`src/rtl/fir_output_requantizer.sv`:
```
// Requantizes the 32-bit fir_filter output stream to 16 bits (round-half-up, shift, saturate),
// optionally decimates, and buffers the results in a small first-word-fall-through FIFO.
module fir_output_requantizer #(
    parameter int SHIFT      = 4,
    parameter int DECIM      = 1,
    parameter int FIFO_DEPTH = 4
) (
    input  logic                              clk,
    input  logic                              rst,
    input  logic                              valid_in,
    input  logic [31:0]                       signal_in,
    input  logic                              out_ready,
    output logic                              out_valid,
    output logic [15:0]                       out_data,
    output logic [$clog2(FIFO_DEPTH+1)-1:0]   fifo_level,
    output logic                              sat_flag,
    output logic                              overflow,
    input  logic                              clear_flags
);

    localparam int PTR_W = $clog2(FIFO_DEPTH);
    localparam int LVL_W = $clog2(FIFO_DEPTH + 1);
    localparam int PH_W  = 5;
    localparam logic [32:0]      ROUND   = (33'd1 << SHIFT) >> 1;
    localparam logic [PH_W-1:0]  PH_LAST = PH_W'(DECIM - 1);
    localparam logic [LVL_W-1:0] LVL_MAX = LVL_W'(FIFO_DEPTH);

    if (SHIFT < 0 || SHIFT > 16) begin : g_bad_shift
        $error("fir_output_requantizer: SHIFT must be in 0..16");
    end
    if (DECIM < 1 || DECIM > 16) begin : g_bad_decim
        $error("fir_output_requantizer: DECIM must be in 1..16");
    end
    if (FIFO_DEPTH < 2 || (FIFO_DEPTH & (FIFO_DEPTH - 1)) != 0) begin : g_bad_depth
        $error("fir_output_requantizer: FIFO_DEPTH must be a power of 2 and at least 2");
    end

    // ------------------------------------------------------------------
    // Rescale: 33-bit datapath so the rounding add of 0xFFFFFFFF cannot wrap.
    // ------------------------------------------------------------------
    logic [32:0] sum;
    logic [32:0] scaled;
    logic        sat;
    logic [15:0] result;

    always_comb begin
        sum    = {1'b0, signal_in} + ROUND;
        scaled = sum >> SHIFT;
        sat    = (scaled > 33'h0_0000_FFFF);
        result = sat ? 16'hFFFF : scaled[15:0];
    end

    // ------------------------------------------------------------------
    // Decimation phase: only advanced by real samples, so idle gaps are invisible.
    // ------------------------------------------------------------------
    logic [PH_W-1:0] phase_q, phase_d;
    logic            keep;

    always_comb begin
        keep    = valid_in && (phase_q == '0);
        phase_d = phase_q;
        if (valid_in) begin
            phase_d = (phase_q == PH_LAST) ? '0 : phase_q + PH_W'(1);
        end
    end

    // ------------------------------------------------------------------
    // Stage 1 register
    // ------------------------------------------------------------------
    logic        s1_valid_q, s1_valid_d;
    logic [15:0] s1_data_q, s1_data_d;
    logic        s1_sat_q, s1_sat_d;

    always_comb begin
        s1_valid_d = keep;
        s1_data_d  = s1_data_q;
        s1_sat_d   = s1_sat_q;
        if (keep) begin
            s1_data_d = result;
            s1_sat_d  = sat;
        end
    end

    // ------------------------------------------------------------------
    // Output FIFO control
    // ------------------------------------------------------------------
    logic [PTR_W-1:0] wr_ptr_q, wr_ptr_d;
    logic [PTR_W-1:0] rd_ptr_q, rd_ptr_d;
    logic [LVL_W-1:0] level_q, level_d;
    logic             empty, full, pop, push, drop;

    always_comb begin
        empty = (level_q == '0);
        full  = (level_q == LVL_MAX);
        pop   = !empty && out_ready;
        // A full FIFO still accepts a push when the head leaves on the same edge.
        push  = s1_valid_q && (!full || pop);
        drop  = s1_valid_q && full && !pop;
    end

    always_comb begin
        wr_ptr_d = wr_ptr_q;
        rd_ptr_d = rd_ptr_q;
        level_d  = level_q;
        if (push) begin
            wr_ptr_d = wr_ptr_q + PTR_W'(1);
        end
        if (pop) begin
            rd_ptr_d = rd_ptr_q + PTR_W'(1);
        end
        case ({push, pop})
            2'b10:   level_d = level_q + LVL_W'(1);
            2'b01:   level_d = level_q - LVL_W'(1);
            default: level_d = level_q;
        endcase
    end

    // Storage array is not reset; level gates every read of it.
    logic [15:0] mem_q [FIFO_DEPTH];

    always_ff @(posedge clk) begin
        if (push) begin
            mem_q[wr_ptr_q] <= s1_data_q;
        end
    end

    // ------------------------------------------------------------------
    // Sticky flags: a set event in the same cycle as clear_flags wins.
    // ------------------------------------------------------------------
    logic sat_flag_q, sat_flag_d;
    logic overflow_q, overflow_d;

    always_comb begin
        sat_flag_d = clear_flags ? 1'b0 : sat_flag_q;
        overflow_d = clear_flags ? 1'b0 : overflow_q;
        if (push && s1_sat_q) begin
            sat_flag_d = 1'b1;
        end
        if (drop) begin
            overflow_d = 1'b1;
        end
    end

    // ------------------------------------------------------------------
    // State registers
    // ------------------------------------------------------------------
    always_ff @(posedge clk) begin
        if (rst) begin
            phase_q    <= '0;
            s1_valid_q <= 1'b0;
            s1_data_q  <= '0;
            s1_sat_q   <= 1'b0;
            wr_ptr_q   <= '0;
            rd_ptr_q   <= '0;
            level_q    <= '0;
            sat_flag_q <= 1'b0;
            overflow_q <= 1'b0;
        end else begin
            phase_q    <= phase_d;
            s1_valid_q <= s1_valid_d;
            s1_data_q  <= s1_data_d;
            s1_sat_q   <= s1_sat_d;
            wr_ptr_q   <= wr_ptr_d;
            rd_ptr_q   <= rd_ptr_d;
            level_q    <= level_d;
            sat_flag_q <= sat_flag_d;
            overflow_q <= overflow_d;
        end
    end

    always_comb begin
        out_valid  = !empty;
        out_data   = empty ? 16'h0000 : mem_q[rd_ptr_q];
        fifo_level = level_q;
        sat_flag   = sat_flag_q;
        overflow   = overflow_q;
    end

endmodule

```
`config.mk`:
```
export PLATFORM = asap7
export DESIGN_NAME = fir_output_requantizer
export DESIGN_NICKNAME = d
export VERILOG_FILES = /design/src/rtl/fir_output_requantizer.sv
export SDC_FILE = /design/constraint.sdc
export NUM_CORES = 1
export LEC_CHECK = 0
export ABC_CLOCK_PERIOD_IN_PS = 410
export CAP_MARGIN = 20
export CORE_MARGIN = 0.75
export CORE_UTILIZATION = 60
export CORNER = TC
export CTS_BUF_LIST = BUFx4_ASAP7_75t_R BUFx8_ASAP7_75t_R
export CTS_CLUSTER_SIZE = 30
export DETAILED_ROUTE_END_ITERATION = 10
export DONT_BUFFER_PORTS = 1
export PLACE_DENSITY = 0.9
export REMOVE_ABC_BUFFERS = 1
export SLEW_MARGIN = 25
export SYNTH_ARGS = -nofsm -noshare
export SYNTH_HDL_FRONTEND = slang
export SYNTH_SLANG_ARGS = --single-unit
```
`constraint.sdc`:
```
# times in ps, capacitances in fF
create_clock -name clk -period 410 [get_ports clk]
set_input_delay 41 -clock clk [delete_from_list [all_inputs] [get_ports clk]]
set_output_delay 41 -clock clk [all_outputs]
set_load 3 [all_outputs]
```
==> results.sh, run 1 <==
export IMPL_status="completed"
export IMPL_grt_pass1_vias=4755
export IMPL_pin_count=59
export IMPL_clock_skew_ps=4.589
export IMPL_cts_made_buffers=9
export IMPL_avgRoutedWirePerCell_um=1.935
export IMPL_p_leak_nw=67.40
export IMPL_post_cts_setup_buffers=0
export IMPL_path_cells="BUFx3, INVx1, OA211x2, OA21x2"
export IMPL_firstDrtPassIters=4
export IMPL_dieArea_um2=165.1
export IMPL_cp_endpoint="out_data[15]"
export IMPL_vias=5121
export IMPL_setup_ws_ps=76.28
export IMPL_crit_path_start_kind="register"
export IMPL_hp_class="in2reg"
export IMPL_n_antenna_cell=0
export IMPL_max_slew_margin_rel_pct=44.83
export IMPL_syn_to_final_growth_pct=2.660
export IMPL_cts_root_buf="BUFx4"
export IMPL_grt_pass1_wl_um=2153
export IMPL_powerDensity_nw_per_um2=9890
export IMPL_reg2reg_depth=6
export IMPL_hold_viol_final=0
export IMPL_final_cell_mix="DFFHQNx1 (97), AOI21x1 (72), NAND2x1 (60)"
export IMPL_rsz0062_at_grt="no"
export IMPL_drive_gt1_share_pct=30.74
export IMPL_dpl_hpwl_um=930.8
export IMPL_ctsResizeCount=0
export IMPL_grt_start_max_net_pins=65
export IMPL_clock_path_buffers=2
export IMPL_ant_nets=0
export IMPL_fp_row_count=41
export IMPL_worstMarginPinSlew_ps=176.5
export IMPL_ys_seq_area_share_pct=36.97
export IMPL_report_final_slew_viol_count=0
export IMPL_slowest_stage="OA211x2"
export IMPL_ys_ff_latch=98
export IMPL_grt_usage_pct=9.957
export IMPL_dp_slack_ps=59.81
export IMPL_syn_cell_area_um2=77.30
export IMPL_maxCapViolCount=0
export IMPL_core_um2=125.5
export IMPL_drt_total_wl_um=1304
export IMPL_clk_pin_slew_ps=26
export IMPL_crit_type="reg2out"
export IMPL_max_freq_mhz=2996
export IMPL_avgSynthCellArea_um2=0.1284
export IMPL_cts_tree="built"
export IMPL_required_ps=369
export IMPL_fin_util_pct=63.22
export IMPL_critical_path_top_delay_family="compound AO/OA/AOI/OAI gates"
export IMPL_clk_latency_ps=65
export IMPL_holdWs_ps=6.146
export IMPL_start_util_pct=61.58
export IMPL_post_route_drc_count=0
export IMPL_yosys_area_top_type_share_pct=36.97
export IMPL_arrival_ps=293
export IMPL_cts_sinks=98
export IMPL_via_per_inst=7.598
export IMPL_die_w_um=12.85
export IMPL_port_buffers=0
export IMPL_gp_congestion=0.5478
export IMPL_first_iter_violations=127
export IMPL_final_net_count=624
export IMPL_cp_max_fo=17
export IMPL_rr_endpoint="mem_q[2][14]"
export IMPL_setup_tns_ps=0
export IMPL_synthDistinctLibCells=32
export IMPL_ir_drop_mv=3.058
export IMPL_cts_max_level=3
export IMPL_ys_top_cells_by_area="DFFHQNx1 (37%), AOI21x1 (11%), OA21x2 (7.4%), NAND2x1 (6.8%), AND3x1 (6.3%)"
export IMPL_dieHeight_um=12.85
export IMPL_total_power_mw=0.7848
export IMPL_final_common_cell="DFFHQNx1"
export IMPL_synth_largest_area_cell="DFFHQNx1"
export IMPL_critical_path_endpoint_type="output port"
export IMPL_finalSetupViolCount=0
export IMPL_r2r_start="fifo_level[0]"
export IMPL_hp_start="out_ready"
export IMPL_ff2ff_setup_slack_ps=87
export IMPL_period_share_pct=81.40
export IMPL_overflow=0
export IMPL_path_buf_inv=2
export IMPL_crit_path_max_incr_delay_ps=60
export IMPL_crit_cells=4
export IMPL_period_needed_ps=333.7
export IMPL_ys_warn_count=1
export IMPL_synth_cells=602
routing by layer:
layer	global-route usage [%]	routed length, µm	share of wire [%]
M6	0	0	0
M5	3.103	32	2.5
M2	22.30	495	38
M7	0	0	0
M4	2.915	130	10
M3	20.31	645	49
cell type report:
type	instances	area, µm²
fillers	627	46.17
multi-input cells	408	42.94
flip-flops and latches	98	28.59
well taps	82	2.391
inverters	54	2.362
clock buffers	14	1.575
repair buffers	16	1.371
clock inverters	2	0.1312
synth_stat cells, drive strengths merged:
master,n
OAI21,4
AO21,3
AND4,17
AND5,9
NAND3,3
OR4,4
AOI21,72
AO211,1
NAND2,60
AND3,57
OA211,37
BUF,42
AND2,26
OR2,3
AOI211,1
OA21,56
XNOR2,6
OR3,22
NOR2,8
OR5,2
DFFHQN,98
OA33,1
OAI22,1
INV,54
XOR2,15
kinds of logic (layout without fill, tap and decap cells):
kind of cell              count (synthesis)  in the layout  synth area share [%]
xor gates and xnor gates                 21             21                 4.376
buffers and inverters                    96             86                 7.488
DFF                                      98             98                 36.97
AOI/OAI and AO/OA                       176            176                 25.69
and+or+nand+nor                         211            211                 25.48
how the worst min path moves through the flow:
stage	to	slack, ps	depth (start not counted)
after floorplan	s1_valid_q	38	1
after global placement	s1_valid_q	45	1
after detailed placement	s1_valid_q	46	1
after CTS	sat_flag	0.2	3
after global routing	overflow	4	3
final	overflow	6	3
timing repair:
item                                    4_1_cts  5_1_grt
endpoints found under the hold margin        22        2
hold buffers                                  4        2
endpoints found under the setup margin        0        0
registers in the layout, summed over array words and instances (netlist names), named ones only:
register and flops:
phase_q 5, mem_q 64, fifo_level 3, overflow 1, sat_flag 1, rd_ptr_q 2, s1_valid_q 1, wr_ptr_q 2
s1_data_q 16, s1_sat_q 1
worst min-delay path, stage by stage:
cell and delay [ps]:
NOR2x1 7, AND3x1 16, OA21x2 22
metrics by stage:
stage / instance area (µm²) / instances
2_1_floorplan: 73.88 / 560
3_3_place_gp: 77.22 / 652
3_5_place_dp: 77.22 / 652
4_1_cts: 79.21 / 672
5_1_grt: 79.36 / 674
6_report: 79.36 / 674
power by group:
part           switching (mW)  internal (mW)  total [mW]
Sequential             0.0500          0.391       0.441
Clock                  0.0874         0.0703       0.158
Combinational          0.0780          0.108       0.186
Total                   0.215          0.569       0.785
(Power assumes the default switching activity.)
==> run 2, diff against run 1 <==
--- a/config.mk
+++ b/config.mk
@@ -5,7 +5,7 @@
 export SDC_FILE = /design/constraint.sdc
 export NUM_CORES = 1
 export LEC_CHECK = 0
-export ABC_CLOCK_PERIOD_IN_PS = 410
+export ABC_CLOCK_PERIOD_IN_PS = 310
 export CAP_MARGIN = 20
 export CORE_MARGIN = 0.75
 export CORE_UTILIZATION = 60
==> constraint.sdc (replaced) <==
# times in ps, capacitances in fF
create_clock -name clk -period 310 [get_ports clk]
set_input_delay 31 -clock clk [delete_from_list [all_inputs] [get_ports clk]]
set_output_delay 31 -clock clk [all_outputs]
set_load 3 [all_outputs]
==> results.sh, run 2 (synthesis results as in run 1) <==
export IMPL_drive_gt1_share_pct=32.34
export IMPL_first_iter_violations=159
export IMPL_n_antenna_cell=0
export IMPL_period_share_pct=103.6
export IMPL_syn_to_final_growth_pct=4.168
export IMPL_ant_nets=0
export IMPL_vias=5258
export IMPL_period_needed_ps=321.2
export IMPL_crit_path_max_incr_delay_ps=64
export IMPL_critical_path_endpoint_type="output port"
export IMPL_hp_class="in2reg"
export IMPL_slowest_stage="DFFHQNx2"
export IMPL_clk_pin_slew_ps=29
export IMPL_required_ps=279
export IMPL_cts_tree="built"
export IMPL_start_util_pct=61.58
export IMPL_placed_cell_area_um2=78.15
export IMPL_largest_register_ffs=64
export IMPL_max_slew_margin_rel_pct=60.30
export IMPL_via_per_inst=7.676
export IMPL_setup_ws_ps=-11.22
export IMPL_grt_start_max_net_pins=65
export IMPL_gp_congestion=0.5540
export IMPL_maxCapViolCount=0
export IMPL_pin_count=59
export IMPL_p_leak_nw=70.38
export IMPL_fill_cells=598
export IMPL_cts_root_buf="BUFx4"
export IMPL_holdWs_ps=1.005
export IMPL_final_net_count=635
export IMPL_final_cell_mix="DFFHQNx1 (97), AOI21x1 (72), NAND2x1 (60)"
export IMPL_wl_m3_um=667
export IMPL_port_buffers=0
export IMPL_m4_wirelength_um=135
export IMPL_crit_path_start_kind="register"
export IMPL_path_buf_inv=1
export IMPL_dp_slack_ps=12.76
export IMPL_firstDrtPassIters=4
export IMPL_final_area_um2=80.53
export IMPL_cts_made_buffers=9
export IMPL_powerDensity_nw_per_um2=12830
export IMPL_regArea_um2=28.59
export IMPL_dpl_hpwl_um=939.1
export IMPL_dieArea_um2=165.1
export IMPL_ir_drop_mv=3.396
export IMPL_max_freq_mhz=3113
export IMPL_crit_type="reg2out"
export IMPL_avgRoutedWirePerCell_um=1.968
export IMPL_drt_total_wl_um=1348
export IMPL_core_um2=125.5
export IMPL_cts_max_level=3
export IMPL_critical_path_top_delay_family="compound AO/OA/AOI/OAI gates"
export IMPL_wl_m2_um=512
export IMPL_path_cells="BUFx10, OA211x2, OA21x2"
export IMPL_largestRegisters="mem_q x64, s1_data_q x16, phase_q x5"
export IMPL_dieHeight_um=12.85
export IMPL_grt_pass1_vias=4815
export IMPL_fp_row_count=41
export IMPL_cp_max_fo=64
export IMPL_grt_pass1_wl_um=2213
export IMPL_arrival_ps=290
export IMPL_overflow=0
export IMPL_clock_skew_ps=4.631
export IMPL_multiInputGateArea_um2=42.97
export IMPL_grt_usage_pct=10.24
export IMPL_die_w_um=12.85
export IMPL_hold_viol_final=0
export IMPL_final_common_cell="DFFHQNx1"
export IMPL_finalSetupViolCount=11
export IMPL_report_final_slew_viol_count=0
export IMPL_clock_path_buffers=2
export IMPL_clk_latency_ps=66
export IMPL_cts_sinks=98
export IMPL_top_register="mem_q"
export IMPL_failed_checks="setup timing"
export IMPL_worstMarginPinSlew_ps=127.0
export IMPL_post_route_drc_count=0
export IMPL_status="finished, violations left"
-- run 2: final timing paths --
check                           slack [ps]  cells after the start     startpoint      endpoint
worst max-delay path                   -11                      3       register  out_data[14]
worst min-delay path                     1                      4       valid_in    phase_q[1]
worst max register to register          19                      5  fifo_level[1]   mem_q[1][0]
worst min register to register          52                      1    mem_q[3][5]   mem_q[3][5]
-- run 2: layout make-up --
cell class,count,share of cell area [%]
Tap cell,82,2.969
Timing Repair Buffer,27,3.259
Clock buffer,10,1.358
Multi-Input combinational cell,408,53.36
Clock inverter,6,0.6156
Inverter,54,2.933
Sequential cell,98,35.51
-- run 2: tightest hold or removal path: stages --
cell,delay [ps]
BUFx2,17
INVx1,11
OAI21x1,9
AND3x1,16
-- run 2: timing repair --
action,4_1_cts,5_1_grt
setup endpoints to repair,0,30
resized for setup,0,5
endpoints found under the hold margin,24,2
hold buffers,7,1
setup buffers,0,1
-- run 2: metal layers --
| layer | vias to the layer above | part of all wire, % | track usage [%] |
|---|---|---|---|
| M2 | 2819 | 38 | 22.62 |
| M7 | - | 0 | 0 |
| M6 | 0 | 0 | 0 |
| M4 | 33 | 10 | 2.988 |
| M1 | 2080 | - | - |
| M5 | 2 | 2.4 | 2.974 |
| M3 | 324 | 49 | 21.34 |
-- run 2: power breakdown --
| part | switching [mW] | total (mW) | internal, mW | leakage (nW) |
|---|---|---|---|---|
| Sequential | 0.0650 | 0.582 | 0.517 | 22.0 |
| Combinational | 0.105 | 0.250 | 0.145 | 46.5 |
| Clock | 0.129 | 0.202 | 0.0723 | 1.88 |
-- run 2: per-stage QoR --
step	setup TNS, ps	power [mW]	instances	util, %
5_1_grt	-54.19	1.064	685	64.15
6_report	-78.32	1.033	685	64.15
3_5_place_dp	0	0.8445	660	62.25
4_1_cts	0	1.033	683	63.93
3_3_place_gp	0	0.8361	660	62.25
2_1_floorplan	-2069	0.8164	560	-
